--- src/rtl/id_scoreboard_pkg.sv ---
// Shared constants and helpers for the ID-stage register scoreboard.
package id_scoreboard_pkg;

    localparam int SB_REG_ADDR_WIDTH = 5;
    localparam int SB_NUM_REGS       = 32;
    localparam int SB_CNT_WIDTH      = 2;
    localparam int SB_CNT_MAX        = (1 << SB_CNT_WIDTH) - 1;
    localparam bit SB_WB_BYPASS      = 1'b1;

    // Saturating 32-bit increment used by the stall statistics counter.
    function automatic logic [31:0] sat_inc32(input logic [31:0] value);
        return (value == 32'hFFFF_FFFF) ? value : value + 32'd1;
    endfunction

endpackage

--- src/rtl/id_scoreboard_if.sv ---
// ID/WB interlock bus between the pipeline (master) and the scoreboard (slave).
interface id_scoreboard_if #(
    parameter int REG_ADDR_WIDTH = 5
);
    // Handshake: id_valid offers the ID instruction; it leaves ID in exactly the
    // cycle issue is high. stall holds it in IF/ID; flush drops it without issuing.
    logic                      id_valid;
    logic [REG_ADDR_WIDTH-1:0] id_rs1;
    logic [REG_ADDR_WIDTH-1:0] id_rs2;
    logic                      id_use_rs1;
    logic                      id_use_rs2;
    logic [REG_ADDR_WIDTH-1:0] id_rd;
    logic                      id_reg_write;
    logic                      flush;
    logic                      wb_reg_write;
    logic [REG_ADDR_WIDTH-1:0] wb_rd;
    logic                      stall;
    logic                      issue;

    modport master (
        output id_valid, id_rs1, id_rs2, id_use_rs1, id_use_rs2, id_rd,
               id_reg_write, flush, wb_reg_write, wb_rd,
        input  stall, issue
    );

    modport slave (
        input  id_valid, id_rs1, id_rs2, id_use_rs1, id_use_rs2, id_rd,
               id_reg_write, flush, wb_reg_write, wb_rd,
        output stall, issue
    );

endinterface

--- src/rtl/id_scoreboard_sb_counter.sv ---
// Per-register pending-write counter: saturating up/down with underflow flag.
module sb_counter #(
    parameter int CNT_WIDTH = 2
) (
    input  logic                 clk,
    input  logic                 rst,
    input  logic                 inc,
    input  logic                 dec,
    output logic [CNT_WIDTH-1:0] cnt,
    output logic                 underflow
);

    localparam logic [CNT_WIDTH-1:0] CNT_MAX = '1;

    logic dec_ok;
    logic do_inc;
    logic do_dec;

    // A retire against an empty counter is reported, never applied.
    assign underflow = dec & (cnt == '0);
    assign dec_ok    = dec & (cnt != '0);
    assign do_inc    = inc & !dec_ok & (cnt != CNT_MAX);
    assign do_dec    = dec_ok & !inc;

    always_ff @(posedge clk or negedge rst) begin
        if (!rst) begin
            cnt <= '0;
        end else if (do_inc) begin
            cnt <= cnt + CNT_WIDTH'(1);
        end else if (do_dec) begin
            cnt <= cnt - CNT_WIDTH'(1);
        end
    end

endmodule

--- src/rtl/id_scoreboard.sv ---
// Register-scoreboard interlock: tracks in-flight writes from ID issue to WB
// retire and stalls ID on a pending source or a full destination counter.
module id_scoreboard
    import id_scoreboard_pkg::*;
#(
    parameter int REG_ADDR_WIDTH = SB_REG_ADDR_WIDTH,
    parameter int NUM_REGS       = SB_NUM_REGS,
    parameter int CNT_WIDTH      = SB_CNT_WIDTH,
    parameter bit WB_BYPASS      = SB_WB_BYPASS
) (
    input  logic                clk,
    input  logic                rst,
    id_scoreboard_if.slave      bus,
    output logic [NUM_REGS-1:0] busy,
    output logic [31:0]         stall_cycles,
    output logic                retire_err
);

    localparam logic [CNT_WIDTH-1:0] CNT_MAX = '1;
    localparam logic [CNT_WIDTH-1:0] CNT_ONE = CNT_WIDTH'(1);

    logic [CNT_WIDTH-1:0] cnt [NUM_REGS];
    logic [NUM_REGS-1:1]  inc_vec;
    logic [NUM_REGS-1:1]  dec_vec;
    logic [NUM_REGS-1:1]  underflow_vec;

    logic ret;
    logic rs1_ready;
    logic rs2_ready;
    logic rs1_bypass;
    logic rs2_bypass;
    logic dest_full;
    logic stall_int;
    logic issue_int;

    assign ret = bus.wb_reg_write & (bus.wb_rd != '0);

    // Write-through register file: the last pending write retiring this cycle
    // is already visible to the reader.
    assign rs1_bypass = WB_BYPASS & (cnt[bus.id_rs1] == CNT_ONE) & ret & (bus.wb_rd == bus.id_rs1);
    assign rs2_bypass = WB_BYPASS & (cnt[bus.id_rs2] == CNT_ONE) & ret & (bus.wb_rd == bus.id_rs2);

    assign rs1_ready = !bus.id_use_rs1 | (bus.id_rs1 == '0) | (cnt[bus.id_rs1] == '0) | rs1_bypass;
    assign rs2_ready = !bus.id_use_rs2 | (bus.id_rs2 == '0) | (cnt[bus.id_rs2] == '0) | rs2_bypass;

    assign dest_full = bus.id_reg_write & (bus.id_rd != '0) & (cnt[bus.id_rd] == CNT_MAX)
                     & !(ret & (bus.wb_rd == bus.id_rd));

    // flush wins: a squashed instruction neither stalls nor reserves.
    assign stall_int = bus.id_valid & !bus.flush & (!rs1_ready | !rs2_ready | dest_full);
    assign issue_int = bus.id_valid & !bus.flush & !stall_int;

    assign bus.stall = stall_int;
    assign bus.issue = issue_int;

    assign cnt[0]  = '0;
    assign busy[0] = 1'b0;

    for (genvar i = 1; i < NUM_REGS; i++) begin : g_cnt
        assign inc_vec[i] = issue_int & bus.id_reg_write & (bus.id_rd == REG_ADDR_WIDTH'(i));
        assign dec_vec[i] = ret & (bus.wb_rd == REG_ADDR_WIDTH'(i));

        sb_counter #(
            .CNT_WIDTH(CNT_WIDTH)
        ) u_cnt (
            .clk       (clk),
            .rst       (rst),
            .inc       (inc_vec[i]),
            .dec       (dec_vec[i]),
            .cnt       (cnt[i]),
            .underflow (underflow_vec[i])
        );

        assign busy[i] = (cnt[i] != '0);
    end

    always_ff @(posedge clk or negedge rst) begin
        if (!rst) begin
            stall_cycles <= 32'd0;
            retire_err   <= 1'b0;
        end else begin
            if (stall_int) begin
                stall_cycles <= sat_inc32(stall_cycles);
            end
            if (|underflow_vec) begin
                retire_err <= 1'b1;
            end
        end
    end

endmodule
--- src/flat_wrapper.sv ---
// flat-port wrapper written by rule: the top's interface ports become plain ports
module id_scoreboard_flat import id_scoreboard_pkg::*;
#(
    parameter int REG_ADDR_WIDTH = SB_REG_ADDR_WIDTH,
    parameter int NUM_REGS       = SB_NUM_REGS,
    parameter int CNT_WIDTH      = SB_CNT_WIDTH,
    parameter bit WB_BYPASS      = SB_WB_BYPASS
)
  (clk, rst, busy, stall_cycles, retire_err, bus_id_valid, bus_id_rs1, bus_id_rs2, bus_id_use_rs1, bus_id_use_rs2, bus_id_rd, bus_id_reg_write, bus_flush, bus_wb_reg_write, bus_wb_rd, bus_stall, bus_issue);
  id_scoreboard_if #(.REG_ADDR_WIDTH(REG_ADDR_WIDTH)) bus_i ();
  input  logic clk;
  input  logic rst;
  output logic [NUM_REGS-1:0] busy;
  output logic [31:0] stall_cycles;
  output logic retire_err;
  input wire logic [$bits(bus_i.id_valid)-1:0] bus_id_valid;
  input wire logic [$bits(bus_i.id_rs1)-1:0] bus_id_rs1;
  input wire logic [$bits(bus_i.id_rs2)-1:0] bus_id_rs2;
  input wire logic [$bits(bus_i.id_use_rs1)-1:0] bus_id_use_rs1;
  input wire logic [$bits(bus_i.id_use_rs2)-1:0] bus_id_use_rs2;
  input wire logic [$bits(bus_i.id_rd)-1:0] bus_id_rd;
  input wire logic [$bits(bus_i.id_reg_write)-1:0] bus_id_reg_write;
  input wire logic [$bits(bus_i.flush)-1:0] bus_flush;
  input wire logic [$bits(bus_i.wb_reg_write)-1:0] bus_wb_reg_write;
  input wire logic [$bits(bus_i.wb_rd)-1:0] bus_wb_rd;
  output wire logic [$bits(bus_i.stall)-1:0] bus_stall;
  output wire logic [$bits(bus_i.issue)-1:0] bus_issue;
  assign bus_i.id_valid = bus_id_valid;
  assign bus_i.id_rs1 = bus_id_rs1;
  assign bus_i.id_rs2 = bus_id_rs2;
  assign bus_i.id_use_rs1 = bus_id_use_rs1;
  assign bus_i.id_use_rs2 = bus_id_use_rs2;
  assign bus_i.id_rd = bus_id_rd;
  assign bus_i.id_reg_write = bus_id_reg_write;
  assign bus_i.flush = bus_flush;
  assign bus_i.wb_reg_write = bus_wb_reg_write;
  assign bus_i.wb_rd = bus_wb_rd;
  assign bus_stall = bus_i.stall;
  assign bus_issue = bus_i.issue;
  id_scoreboard #(.REG_ADDR_WIDTH(REG_ADDR_WIDTH), .NUM_REGS(NUM_REGS), .CNT_WIDTH(CNT_WIDTH), .WB_BYPASS(WB_BYPASS)) u_core (.clk(clk), .rst(rst), .bus(bus_i), .busy(busy), .stall_cycles(stall_cycles), .retire_err(retire_err));
endmodule
--- config.mk ---
export PLATFORM = ihp-sg13g2
export DESIGN_NAME = id_scoreboard_flat
export DESIGN_NICKNAME = d
export VERILOG_FILES = /design/src/rtl/id_scoreboard_pkg.sv /design/src/rtl/id_scoreboard_if.sv /design/src/rtl/id_scoreboard_sb_counter.sv /design/src/rtl/id_scoreboard.sv /design/src/flat_wrapper.sv
export SDC_FILE = /design/constraint.sdc
export NUM_CORES = 1
export LEC_CHECK = 0
export BUFFER_PORTS_ARGS = -buffer_cell sg13g2_buf_1
export CORE_ASPECT_RATIO = 1.75
export CORE_UTILIZATION = 25
export DETAILED_ROUTE_END_ITERATION = 8
export PLACE_DENSITY = 0.38
export RECOVER_POWER = 25
export SLEW_MARGIN = 5
export SYNTH_ARGS = -nofsm -noshare
export SYNTH_HDL_FRONTEND = slang
export SYNTH_SLANG_ARGS = --single-unit
--- constraint.sdc ---
create_clock -name clk -period 2.4 [get_ports clk]
set_clock_uncertainty 0.2 [all_clocks]
set_input_delay 0 -clock clk [delete_from_list [all_inputs] [get_ports clk]]
set_output_delay 0 -clock clk [all_outputs]
set_load 0.02 [all_outputs]
==> results.md <==
* Starting density of the core at 0.2524
* Post-layout min period at 2247 ps
* Wire per inst at 39.43 microns
* Nets in the synthesized netlist at 958
* Cells taking the most area after synthesis: dfrbpq_1, mux4_1, nand3_1
* Post-route fraction of the period consumed by the critical path at 0.9364
* P&R area growth vs syn at 6.683%
* Type of destination of the critical path: primary output
* Nets at 1,067
* Worst VDD drop at 8.129 mV
* Insertion delay to the later sink of the worst-skew pair at 230 ps
* Hold crit path type: primary input to asynchronous set/reset pin
* Final setup vio count at 0
* Final weighted congestion in routability-driven placement at 0.4886
* Number of remaining DRC errors at 0
* Buffer cell driving the clock tree root: buf_16
* PwrDens at 303.9 mW/mm^2
* TritonCTS clock tree: built
* Clock edge transition at the registers on the reported setup and hold paths at 30 ps
* Average footprint of a synthesized cell at 15.33 sq um
* Most used flip-flop cell after synthesis: dfrbpq_1
* Maximum count of clock buffers along a single path at 2
* Die Area at 0.07561 sq mm
* Placed cell area at 0.01439 sq mm
* Fraction of layout cells with a size suffix above 1 at 0.04817
* Drt initial violations at 578
* Cells after Synth at 930
* Required time of the critical path at 2200 ps
* Metal4 wirelength from detailed routing at 2.011 mm
* Synthesis-stage register bit count at 95
* Vias per Instance at 6.819
* Violated checks: fanout limit
* Tapcells inserted at 0
* Cell type contributing the most total cell area after synthesis: dfrbpq_1
* Die height at 350.9 microns
* Post-layout instance area at 0.01521 sq mm
* Initial antenna violation count at 0
* Mapped cell area at 0.01425 sq mm
* Maximum operating frequency at 444.9 MHz
* Number of max-fanout violations in the final report at 1
* Share of the synthesized area in the top cell type at 0.3265
* Core Rows at 83
* Ports placed on the boundary at 95
* Routed vias at 7,078
* RSZ-0062 raised after global routing: false
* Type of origin of the critical path: primary input
* Worst R2R Path Depth at 10
* Vias in the first global route at 7,133
* Port buffer count at 93
* Sum Neg Setup Slack at 0 ps
* Run status: finished, violations left
* Sequential-to-total area share from yosys stat at 0.3265
* Total wire length after detailed routing at 40.93 mm
* Total routing usage reported by global routing at 0.07288
* Die W at 215.5 microns
* Detailed-router iteration count before antenna repair at 4
* Critical Setup Path Class: primary input to primary output
* Area of the placeable core at 0.05647 sq mm
* Pin count of the biggest net entering global routing at 17
* DR WL Metal3 at 16.26 mm
* First-pass GRT wire length at 58.60 mm
* Max-slew violation count at 0
* Number of fill cells at 3,927
* Estimated wirelength of the detail-placed design at 33.81 mm
* Max capacitance violation total at 0
* Peak fanout along the critical path at 8
* Number of routed nets with antenna violations at 0
* Overflow left after global routing at 0
* DRT Metal2 WL at 22.64 mm
* Signal arrival time at the worst endpoint at 2050 ps
* Diodes inserted at 0
* Yosys warning total at 1
* Synth unique cells at 38
* Hold violation count in the final report at 0
* Clk sink count at 95
* Number of levels in the clock H-tree at 4
* TritonCTS Buffers at 17
* Static leakage at 2628 nW
* Max-slew headroom at 0.8049
* Transition time of the tightest slew-check pin at 489.3 ps
[metal layers]
layer | GRT usage | vias up | part of all wire
Metal5 | 0 | - | 0.00044
Metal3 | 0.1013 | 186 | 0.40
Metal2 | 0.1954 | 3368 | 0.55
Metal4 | 0.003876 | 2 | 0.049
Metal1 | - | 3522 | -
[cell families after synthesis]
family / Yosys count / synth area share
simple gates: 427 / 0.2751
buf+inv: 163 / 0.1208
mux: 64 / 0.1277
flops: 95 / 0.3265
compound gates: 103 / 0.07102
xor+xnor: 77 / 0.07841
other cells: 1 / 0.0005092
[metrics by stage]
| stage | setup WS [ps] | hold WS (ps) | power [mW] | instances | util |
|---|---|---|---|---|---|
| floorplan | 494.8 | -103.0 | 2.885 | 930 | - |
| global placement | 122.6 | 83.23 | 3.103 | 1017 | 0.2548 |
| detailed placement | 117.7 | 85.95 | 3.098 | 1017 | 0.2548 |
| CTS | 21.64 | 13.59 | 4.675 | 1037 | 0.2692 |
| global route | 24.02 | 63.19 | 4.801 | 1038 | 0.2693 |
| finish | 152.5 | 6.507 | 4.621 | 1038 | 0.2693 |
[timing repair]
action / in CTS / in global routing
endpoints found under the hold margin: 2 / 0
setup endpoints to repair: 0 / 3
hold buffers: 2 / 0
gates resized for setup: 0 / 3
setup buffers: 0 / 1
[Yosys cell counts, types with 6 or more instances]
cell type / count
and2_1: 21
o21ai_1: 47
nand3_1: 65
and3_1: 8
a21oi_1: 38
buf_2: 31
dfrbpq_1: 95
nor4_1: 11
mux4_1: 33
buf_16: 6
xnor2_1: 38
nor2b_1: 15
buf_1: 51
inv_1: 48
or2_1: 33
xor2_1: 39
mux2_1: 31
nand3b_1: 8
nand2b_1: 20
nand2_1: 77
buf_8: 16
buf_4: 11
nand4_1: 45
nor2_1: 54
and4_1: 8
a221oi_1: 10
nor3_1: 49
[layout make-up]
cell class              count  area [sq um]  area share
multi-input cells         671          7873      0.5177
flip-flops and latches     95          4654      0.3060
repair buffers            205          1635      0.1075
clock buffers              17         771.1     0.05071
inverters                  48         261.3     0.01718
tie cells                   1         7.258   0.0004773
clock inverters             1         5.443   0.0003580
[worst max-delay path: stages]
cell           delay (ps)
dlygate4sd3_1         340
buf_1                 100
nor2_2                100
a21oi_1               250
nand4_1               280
nand3_1               110
a22oi_1               200
or4_2                 290
buf_8                 110
buf_1                  70
and2_1                 70
buf_1                 110
[power breakdown]
part / internal, mW / total [mW] / switching, mW
clock: 1.02 / 1.55 / 0.524
sequential: 2.29 / 2.41 / 0.126
combinational: 0.298 / 0.659 / 0.361
[sequential cells by signal (all words and copies together), names as in the netlist]
register / count
u_core.stall_cycles: 32
u_core.g_cnt.u_cnt.cnt: 62
u_core.retire_err: 1
[cell usage in the layout, fill, tap and decap left out, drive strengths merged, types with 39 or more instances in the layout]
cell / Yosys / routed
nand4: 45 / 45
a21oi: 39 / 39
dfrbpq: 95 / 95
buf: 115 / 220
inv: 48 / 49
nand3: 65 / 65
nor2: 55 / 55
xor2: 39 / 39
o21ai: 47 / 47
nor3: 51 / 51
nand2: 79 / 79
[worst paths after layout]
kind	from	end	slack, ps
setup / recovery	bus_wb_rd[0]	bus_stall	150
hold / removal	rst	u_core.g_cnt[4].u_cnt.cnt[0]	7
setup reg to reg	u_core.g_cnt[28].u_cnt.cnt[0]	u_core.stall_cycles[24]	200
hold reg to reg	u_core.stall_cycles[19]	u_core.stall_cycles[19]	90
max in group asynchronous	rst	u_core.g_cnt[27].u_cnt.cnt[1]	1290
min in group clk	bus_flush	u_core.stall_cycles[30]	40
(Power assumes the default switching activity.)
